===== config.mk =====
export PLATFORM = asap7
export DESIGN_NAME = pipe_hazard_ctrl
export DESIGN_NICKNAME = d
export VERILOG_FILES = /design/src/rtl/pipe_hazard_ctrl.sv
export SDC_FILE = /design/constraint.sdc
export NUM_CORES = 1
export LEC_CHECK = 0
export BUFFER_PORTS_ARGS = -buffer_cell BUFx2_ASAP7_75t_R
export CORE_MARGIN = 1.2
export CORE_UTILIZATION = 55
export CORNER = BC
export CTS_CLUSTER_DIAMETER = 25
export DETAILED_ROUTE_END_ITERATION = 8
export PLACE_DENSITY_LB_ADDON = 0.3
export REMOVE_ABC_BUFFERS = 1
export SYNTH_ARGS = -nofsm -noshare
export SYNTH_HDL_FRONTEND = slang
export SYNTH_SLANG_ARGS = --single-unit
export TNS_END_PERCENT = 20

===== constraint.sdc =====
# times in ps, capacitances in fF
create_clock -name CLK -period 566 [get_ports CLK]
set_clock_uncertainty 5 [all_clocks]
set_input_delay 169.8 -clock CLK [delete_from_list [all_inputs] [get_ports CLK]]
set_output_delay 169.8 -clock CLK [all_outputs]
set_load 5 [all_outputs]

===== src/rtl/pipe_hazard_ctrl.sv =====
// pipe_hazard_ctrl: stall/flush sequencer for load-use, taken-branch and multi-cycle Execute hazards
module pipe_hazard_ctrl #(
  parameter int REGW   = 4,
  parameter int MC_LAT = 4,
  parameter int PERFW  = 16
) (
  input  logic             CLK,
  input  logic             RST,
  input  logic [REGW-1:0]  RA1D,
  input  logic [REGW-1:0]  RA2D,
  input  logic             RA1VD,
  input  logic             RA2VD,
  input  logic [REGW-1:0]  WA3E,
  input  logic             RegWriteE,
  input  logic             MemtoRegE,
  input  logic             MultiE,
  input  logic             BranchTakenE,
  output logic             StallF,
  output logic             StallD,
  output logic             StallE,
  output logic             FlushD,
  output logic             FlushE,
  output logic             FlushM,
  output logic             BusyE,
  output logic             DoneE,
  output logic [PERFW-1:0] StallCycles
);
  localparam int CW = (MC_LAT > 2) ? $clog2(MC_LAT) : 1;
  localparam logic [CW-1:0] CNT_INIT = CW'((MC_LAT > 1) ? MC_LAT - 2 : 0);
  typedef enum logic {RUN = 1'b0, MCWAIT = 1'b1} state_t;
  state_t state, state_n;
  logic [CW-1:0] cnt, cnt_n;
  logic ldhaz, multi;
  assign ldhaz = MemtoRegE & RegWriteE & ((RA1VD & (RA1D == WA3E)) | (RA2VD & (RA2D == WA3E)));
  assign multi = MultiE && (MC_LAT > 1);
  // state and remaining-cycle counter; reset aborts any operation in flight
  always_ff @(posedge CLK) begin
    if (RST) begin
      state <= RUN;
      cnt   <= '0;
    end else begin
      state <= state_n;
      cnt   <= cnt_n;
    end
  end
  // hazard priority: reset, multi-cycle hold, multi-cycle completion, branch redirect, load-use
  always_comb begin
    state_n = state;
    cnt_n   = cnt;
    StallF  = 1'b0;
    StallD  = 1'b0;
    StallE  = 1'b0;
    FlushD  = 1'b0;
    FlushE  = 1'b0;
    FlushM  = 1'b0;
    BusyE   = 1'b0;
    DoneE   = 1'b0;
    if (RST) begin
      FlushD = 1'b1;
      FlushE = 1'b1;
      FlushM = 1'b1;
    end else if (state == MCWAIT && cnt != '0) begin
      {StallF, StallD, StallE, FlushM, BusyE} = '1;
      cnt_n = cnt - CW'(1);
    end else if (state == MCWAIT) begin
      BusyE   = 1'b1;
      DoneE   = 1'b1;
      FlushD  = BranchTakenE;
      FlushE  = BranchTakenE;
      state_n = RUN;
    end else if (multi) begin
      {StallF, StallD, StallE, FlushM, BusyE} = '1;
      state_n = MCWAIT;
      cnt_n   = CNT_INIT;
    end else if (BranchTakenE) begin
      FlushD = 1'b1;
      FlushE = 1'b1;
    end else if (ldhaz) begin
      StallF = 1'b1;
      StallD = 1'b1;
      FlushE = 1'b1;
    end
  end
  // saturating count of Decode-stall cycles
  always_ff @(posedge CLK) begin
    if (RST) StallCycles <= '0;
    else if (StallD && !(&StallCycles)) StallCycles <= StallCycles + PERFW'(1);
  end
endmodule


==> results of run 1 <==
==> state kept, by name (all words and copies together) (netlist names) <==
name / count
state: 1
StallCycles: 16
cnt: 2
==> worst max-delay path, stage by stage <==
cell	delay [ps]
BUFx2	14
XNOR2x2	21
AND3x1	20
AND5x1	39
OA31x2	27
BUFx2	20
==> logic make-up after synthesis <==
| family | synth area share (%) |
|---|---|
| simple gates | 35.3 |
| compound gates | 20.9 |
| buf+inv | 9.15 |
| flops | 29.5 |
| xor+xnor | 5.12 |
==> worst max-delay path by stage <==
stage          endpoint  slack (ps)
4_1_cts          StallD          80
2_1_floorplan    StallD         107
3_3_place_gp     StallF          81
3_5_place_dp     StallD          80
6_report         StallD          79
5_1_grt          StallD          77
==> stage by stage <==
stage	utilization [%]	cell area (um2)	hold WS (ps)	std cells	total power [uW]
floorplan	-	18.2	33.8	156	73.8
global placement	69.2	22.7	35.7	242	81.4
detailed placement	69.2	22.7	36.4	242	81.9
CTS	70.5	23.1	37.1	246	116
global route	70.5	23.1	39.5	246	119
finish	70.5	23.1	37.1	246	116
==> power by group through the flow <==
| stage | registers [uW] | logic (uW) | clock network (uW) |
|---|---|---|---|
| 4_1_cts | 52.7 | 27.2 | 36.4 |
| 2_1_floorplan | 54.6 | 19.2 | 0 |
| 5_1_grt | 52.8 | 28.1 | 37.8 |
| 6_report | 52.7 | 27.0 | 36.3 |
| 3_5_place_dp | 54.8 | 27.1 | 0 |
| 3_3_place_gp | 54.7 | 26.6 | 0 |
==> layer usage <==
metal  share of wire (%)  up-vias  global-route usage (%)
M1                     -      638                       -
M4                   8.6       30                    2.56
M5                   9.4        0                    4.49
M7                     0        -                       0
M6                     0        0                       0
M3                    48       86                    14.1
M2                    34      807                    12.9
==> final cells by class <==
cell class              count  share of cell area [%]
well taps                  42                    5.30
flip-flops and latches     19                    24.0
clock buffers               4                    1.96
inverters                  26                    4.92
repair buffers             44                    13.9
multi-input cells         111                    49.9
==> cell usage after synthesis (2+ instances only) <==
cell and n:
AND2x2 5, AND3x1 16, AND4x1 3, AO21x1 11
AOI21x1 3, BUFx2 6, DFFHQNx1 19, INVx1 26
NAND2x1 10, NOR2x1 8, OA211x2 6, OA21x2 3
OA31x2 2, OAI21x1 7, OR2x2 7, OR3x1 7
OR4x1 7, OR5x1 2, XNOR2x2 6
==> impl_metrics.toml, run 1 <==
[route]
routed_wl_um = 383
drc = 0
post_drt_wl_per_cell_um = 1.56
firstDrtPassIters = 2
avgViaCountPerCell = 6.35
ant_nets = 0
drt_iter0_drc = 14
wl_m4_um = 33
vias = 1561
dr_wl_m3_um = 182
m2_length_um = 130

[worst_setup_path]
r2r-start = "StallCycles[2]$_SDFFE_PP0P_"
start_kind = "input port"
worstSetupPathType = "input port to output port"
cp_max_fo = 4
r2r-end = "StallCycles[9]$_SDFFE_PP0P_"
crit_start = "WA3E[2]"
cp.required_ps = 391
reg2reg_depth = 6
end_kind = "output port"
critical_path_arrival_ps = 312
reg2reg_slack_ps = 323

[sta]
finalCriticalPeriod_ps = 487
fmaxAchievable_ghz = 2.05
setup_viol_count_final = 0
max-slew-margin-rel_pct = 69.7
maxSlewViolCount = 0
worst_slew_pin_slew_ps = 96.9
fin_setup_tns_ps = 0
fin_crit_sh_pct = 86.1
hold_violations = 0
grt_setup_unrepaired = "no"
finalWorstSetupSlack_ps = 78.7

[logic_synthesis]
async_reset_ff_share_pct = 0
netlist_area_um2 = 18.8
synth_largest_area_cell = "DFFHQNx1"
ys.warnings.count = 1
synth_top_area_share_pct = 29.5
synth_seq_cells = 19
ys_dominant_reg_cell = "DFFHQNx1"
synthCells = 163
avgSynthCellArea_um2 = 0.115
ys_types = 28
ys_top_cells_by_area = "DFFHQNx1 29%, AND3x1 7.4%, INVx1 6.1%, AO21x1 5.1%, XNOR2x2 5.1%"
ys_seq_area_share_pct = 29.5

[clock_network]
ctsResizeCount = 0
clk_pin_slew_ps = 25
numCtsBuffers = 3
clkSinkCount = 19
postCtsSetupBuffers = 0
htree_levels = 1
clock_path_buffers = 2
clk_latency_ps = 35
cts_tree = "done"
ctsHoldBuffers = 0
cts-root-buf = "BUFx2"

[global_route]
grt_pass1_vias = 1555
grt_util_all_layers_pct = 6.94
grt-ovfl-total = 0
grt_pass1_wl_um = 614
grt_max_degree = 22

[cells_and_area]
layout_commonest_cell = "BUFx2"
n_antenna_cell = 0
fillers = 192
drive_above_1_share_pct = 40.2
layout.nets = 225
layout_common_cells = "46 x BUFx2, 26 x INVx1, 19 x DFFHQNx1"
multi_input_area_um2 = 11.5
area_delta_synth_final_pct = 23.0
register_area_um2 = 5.54

[worst_hold_path]
hold_path_end = "StallCycles[11]$_SDFFE_PP0P_"
min_path_cells = 1
min_path_type = "flip-flop to flip-flop"
hp-start = "StallCycles[11]$_SDFFE_PP0P_"

[place]
io_buffers = 43
pre_cts_ws_ps = 79.8
hpwl_um = 311
gp_congestion = 0.482

[power]
p_int_uw = 83.0
powerDensity_nw_per_um2 = 5020
p_sw_share_pct = 28.5
p_leak_uw = 0.0148
combPwrFrac_pct = 23.3
clkPwrFrac_pct = 31.3
switchingPower_uw = 33.1
ir_drop_mv = 3.97
seqPwrFrac_pct = 45.4

[floorplanning]
floorplan.initialDensity_pct = 57.4
die-area_um2 = 68.0
fp-row-count = 21
chipHeight_um = 8.25
fp.coreArea_um2 = 32.8
ios = 44
die_x_um = 8.25

[job]
drv_cap = 0

[status]
status = "finished clean"
Note: power is estimated with default switching activity, not from simulation.
==> run 2, diff against run 1 <==
--- a/config.mk
+++ b/config.mk
@@ -9,6 +9,7 @@
 export CORE_MARGIN = 1.2
 export CORE_UTILIZATION = 55
 export CORNER = BC
+export CTS_BUF_LIST = BUFx16f_ASAP7_75t_R
 export CTS_CLUSTER_DIAMETER = 25
 export DETAILED_ROUTE_END_ITERATION = 8
 export PLACE_DENSITY_LB_ADDON = 0.3
==> run 2 against run 1 <==
Against the previous run: wire length rose by 1.8%; clock power rose by 94%; via count barely moved; largest cell class unchanged; highest routed layer unchanged.
==> impl_metrics.toml, run 2 (synthesis results as in run 1) <==
[clock_network]
cts_tree = "done"
cts-root-buf = "BUFx16f"
clk_latency_ps = 29
clock_path_buffers = 2
postCtsSetupBuffers = 0
numCtsBuffers = 3
clkSinkCount = 19
ctsResizeCount = 0
clk_pin_slew_ps = 8
htree_levels = 1
ctsHoldBuffers = 0

[route]
routed_wl_um = 390
dr_wl_m3_um = 189
post_drt_wl_per_cell_um = 1.59
drc = 0
m2_length_um = 130
firstDrtPassIters = 2
avgViaCountPerCell = 6.35
drt_iter0_drc = 22
ant_nets = 0
wl_m4_um = 36
vias = 1562

[place]
hpwl_um = 311
io_buffers = 43
placed_cell_area_um2 = 22.7
gp_congestion = 0.482

[cells_and_area]
n_antenna_cell = 0
utilization_pct = 72.3
layout_common_cells = "43 x BUFx2, 26 x INVx1, 19 x DFFHQNx1"
area_delta_synth_final_pct = 26.0
regMostFlops = "StallCycles"
multi_input_area_um2 = 11.5
register_area_um2 = 5.54
layout_commonest_cell = "BUFx2"
largest_reg_flops = 16
drive_above_1_share_pct = 40.2
layout.nets = 225
fillers = 190
design_area_um2 = 23.7
reg.largest.list = "StallCycles (16), cnt (2), state (1)"

[sta]
max-slew-margin-rel_pct = 69.8
hold_violations = 0
fin_setup_tns_ps = 0
grt_setup_unrepaired = "no"
fin_crit_sh_pct = 86.1
maxSlewViolCount = 0
setup_viol_count_final = 0
fmaxAchievable_ghz = 2.05
worst_slew_pin_slew_ps = 96.6
finalCriticalPeriod_ps = 487

[worst_setup_path]
r2r-end = "StallCycles[5]$_SDFFE_PP0P_"
cp_max_fo = 4
reg2reg_depth = 6
start_kind = "input port"
worstSetupPathType = "input port to output port"
cp.required_ps = 391
reg2reg_slack_ps = 325
end_kind = "output port"
r2r-start = "StallCycles[2]$_SDFFE_PP0P_"
critical_path_arrival_ps = 312

[global_route]
grt-ovfl-total = 0
grt_max_degree = 22
grt_pass1_wl_um = 621
grt_util_all_layers_pct = 7.00
grt_pass1_vias = 1571

[job]
drv_cap = 0

[floorplanning]
floorplan.initialDensity_pct = 57.4
die-area_um2 = 68.0
fp.coreArea_um2 = 32.8
die_x_um = 8.25
ios = 44
fp-row-count = 21
chipHeight_um = 8.25

[worst_hold_path]
min_path_cells = 1
min_path_type = "flip-flop to flip-flop"
hp-start = "StallCycles[11]$_SDFFE_PP0P_"
hold_path_end = "StallCycles[11]$_SDFFE_PP0P_"

[power]
p_leak_uw = 0.0155
ir_drop_mv = 5.00
powerDensity_nw_per_um2 = 6380

[status]
status = "finished clean"
==> run 2: cell count changes in the layout (fill, tap and decap cells not counted), sizes merged <==
cell  change
INV       +1
BUF       -1
==> run 2: worst max-delay path, cell delays in order <==
cell	delay, ps
BUFx2	14
XNOR2x2	21
AND3x1	20
AND5x1	39
OA31x2	27
BUFx2	20
==> run 2: worst max-delay path by stage <==
stage	cells past startpoint	from	to
detailed placement	6	WA3E[2]	StallD
floorplan	4	WA3E[0]	StallD
CTS	6	WA3E[2]	StallD
global placement	6	WA3E[2]	StallF
finish	6	WA3E[2]	StallD
global route	6	WA3E[2]	StallD
==> run 2: where the power goes <==
group | internal [uW] | switching, uW | total (uW)
registers | 52.3 | 1.28 | 53.6
logic | 12.4 | 14.7 | 27.1
clock network | 48.9 | 21.4 | 70.4
total | 114 | 37.4 | 151
==> run 2: per-stage QoR <==
stage	setup slack, ps	hold WS, ps	total power, uW	std cells
2_1_floorplan	107	33.8	73.8	156
3_3_place_gp	80.7	35.7	81.4	242
3_5_place_dp	79.8	36.4	81.9	242
4_1_cts	79.7	36.7	151	246
5_1_grt	76.5	38.8	153	246
6_report	78.9	36.7	151	246
==> run 2: cell type report <==
class	count	area share, %
multi-input cells	111	48.7
flip-flops and latches	19	23.4
repair buffers	44	13.6
well taps	42	5.17
inverters	26	4.80
clock buffers	3	4.06
clock inverters	1	0.246
==> run 2: layer usage <==
metal	track usage (%)	vias up	share of wire (%)
M7	0	-	0
M6	0	0	0
M5	3.92	0	8.7
M4	2.93	29	9.2
M3	14.7	87	48
M2	12.7	808	33
M1	-	638	-
==> run 3, diff against run 2 <==
--- a/config.mk
+++ b/config.mk
@@ -7,9 +7,9 @@
 export LEC_CHECK = 0
 export BUFFER_PORTS_ARGS = -buffer_cell BUFx2_ASAP7_75t_R
 export CORE_MARGIN = 1.2
-export CORE_UTILIZATION = 55
+export CORE_UTILIZATION = 54
 export CORNER = BC
-export CTS_BUF_LIST = BUFx16f_ASAP7_75t_R
+export CTS_BUF_LIST = BUFx8_ASAP7_75t_R
 export CTS_CLUSTER_DIAMETER = 25
 export DETAILED_ROUTE_END_ITERATION = 8
 export PLACE_DENSITY_LB_ADDON = 0.3
==> constraint.sdc (replaced) <==
# times in ps, capacitances in fF
create_clock -name CLK -period 490 [get_ports CLK]
set_clock_uncertainty 5 [all_clocks]
set_input_delay 147 -clock CLK [delete_from_list [all_inputs] [get_ports CLK]]
set_output_delay 147 -clock CLK [all_outputs]
set_load 5 [all_outputs]
==> run 3 against run 2 <==
Against the previous run: non-clock buffer count did not move; hold slack got worse by 0.94 ps; wire length fell by 2.3%; total power fell by 6.8%; sequential cell count did not move; sequential power rose by 15%; cell area fell by 1.9%; clock-buffer cell count did not move; setup slack got worse by 30 ps; clock power fell by 32%; combinational power rose by 15%; via count fell by 3.1%; critical endpoint unchanged.
==> impl_metrics.toml, run 3 (synthesis results as in run 1) <==
[cells_and_area]
area_delta_synth_final_pct = 23.6
multi_input_area_um2 = 11.5
register_area_um2 = 5.54
regMostFlops = "StallCycles"
reg.largest.list = "StallCycles (16), cnt (2), state (1)"
layout_commonest_cell = "BUFx2"
layout.nets = 225
fillers = 186
design_area_um2 = 23.2
n_antenna_cell = 0
drive_above_1_share_pct = 39.7
largest_reg_flops = 16
layout_common_cells = "43 x BUFx2, 27 x INVx1, 19 x DFFHQNx1"

[sta]
fin_crit_sh_pct = 90.1
max-slew-margin-rel_pct = 68.8
maxSlewViolCount = 0
setup_viol_count_final = 0
hold_violations = 0
worst_slew_pin_slew_ps = 99.9
fin_setup_tns_ps = 0
fmaxAchievable_ghz = 2.26
finalCriticalPeriod_ps = 442
grt_setup_unrepaired = "no"

[route]
ant_nets = 0
routed_wl_um = 381
vias = 1514
avgViaCountPerCell = 6.15
drc = 0
drt_iter0_drc = 50
post_drt_wl_per_cell_um = 1.55
firstDrtPassIters = 2

[clock_network]
ctsResizeCount = 0
numCtsBuffers = 3
cts_tree = "done"
ctsHoldBuffers = 0
clock_path_buffers = 2
clk_latency_ps = 34
clkSinkCount = 19
clk_pin_slew_ps = 11
htree_levels = 1
cts-root-buf = "BUFx8"
postCtsSetupBuffers = 0

[floorplanning]
chipHeight_um = 8.30
fp.coreArea_um2 = 33.1
fp-row-count = 21
floorplan.initialDensity_pct = 56.8
ios = 44
die-area_um2 = 68.9
die_x_um = 8.30

[power]
switchingPower_uw = 38.1
p_sw_share_pct = 27.1
p_int_uw = 103
ir_drop_mv = 3.87
combPwrFrac_pct = 22.2
powerDensity_nw_per_um2 = 6060
clkPwrFrac_pct = 34.1
p_total_uw = 141
p_leak_uw = 0.0149
seqPwrFrac_pct = 43.7

[worst_setup_path]
worstSetupPathType = "input port to output port"
end_kind = "output port"
critical_path_arrival_ps = 290
start_kind = "input port"
cp_max_fo = 4
reg2reg_slack_ps = 249
cp.required_ps = 338

[status]
status = "finished clean"

[global_route]
grt_max_degree = 22
grt_pass1_vias = 1494
grt_pass1_wl_um = 628
grt_util_all_layers_pct = 7.03
grt-ovfl-total = 0

[worst_hold_path]
min_path_type = "flip-flop to flip-flop"

[place]
placed_cell_area_um2 = 22.7
gp_congestion = 0.491
io_buffers = 43
hpwl_um = 313

[job]
drv_cap = 0
==> run 3: changes by cell type in the layout (fill, tap and decap cells not counted) <==
cell,before,now
INVx2,1,0
INVx1,26,27
BUFx8,0,3
BUFx16f,3,0
==> run 3: area by class of cell <==
| cell class | instances | area share [%] |
|---|---|---|
| repair buffers | 44 | 13.9 |
| multi-input cells | 111 | 49.7 |
| flip-flops and latches | 19 | 23.9 |
| clock inverters | 1 | 0.188 |
| well taps | 42 | 5.27 |
| clock buffers | 3 | 2.26 |
| inverters | 26 | 4.90 |
==> run 3: critical path, stage by stage <==
cell,delay (ps)
BUFx2,14
XNOR2x2,21
AND3x1,20
AND5x1,39
OA31x2,27
BUFx2,21
==> run 3: path summary, 6_finish.rpt <==
kind	startpoint	endpoint	depth (start not counted)
min reg2reg	StallCycles[11]$_SDFFE_PP0P_	StallCycles[11]$_SDFFE_PP0P_	1
max	WA3E[2]	StallD	6
max reg2reg	StallCycles[2]$_SDFFE_PP0P_	StallCycles[9]$_SDFFE_PP0P_	6
min	StallCycles[11]$_SDFFE_PP0P_	StallCycles[11]$_SDFFE_PP0P_	1
==> run 3: power by group through the flow <==
stage | Combinational, uW | Sequential [uW] | Clock, uW
3_3_place_gp | 30.9 | 63.2 | 0
3_5_place_dp | 31.3 | 63.3 | 0
5_1_grt | 32.6 | 61.6 | 49.9
4_1_cts | 31.4 | 61.5 | 48.2
2_1_floorplan | 22.1 | 63.1 | 0
6_report | 31.2 | 61.5 | 48.0
==> run 3: through the flow <==
| stage | util, % | setup WS, ps | hold slack [ps] | instances |
|---|---|---|---|---|
| floorplan | - | 76.3 | 33.8 | 156 |
| global placement | 68.5 | 49.8 | 35.0 | 242 |
| detailed placement | 68.5 | 48.7 | 35.9 | 242 |
| CTS | 70.2 | 48.6 | 36.2 | 246 |
| global route | 70.2 | 44.6 | 37.0 | 246 |
| finish | 70.2 | 48.5 | 35.8 | 246 |
==> run 3: metal layers <==
| metal | wire length, um | track usage (%) | part of all wire, % | up-vias |
|---|---|---|---|---|
| M6 | 0 | 0 | 0 | 0 |
| M7 | 0 | 0 | 0 | - |
| M5 | 23 | 3.26 | 6.0 | 0 |
| M3 | 178 | 14.6 | 47 | 88 |
| M2 | 134 | 13.0 | 35 | 769 |
| M1 | - | - | - | 638 |
| M4 | 44 | 3.51 | 12 | 19 |
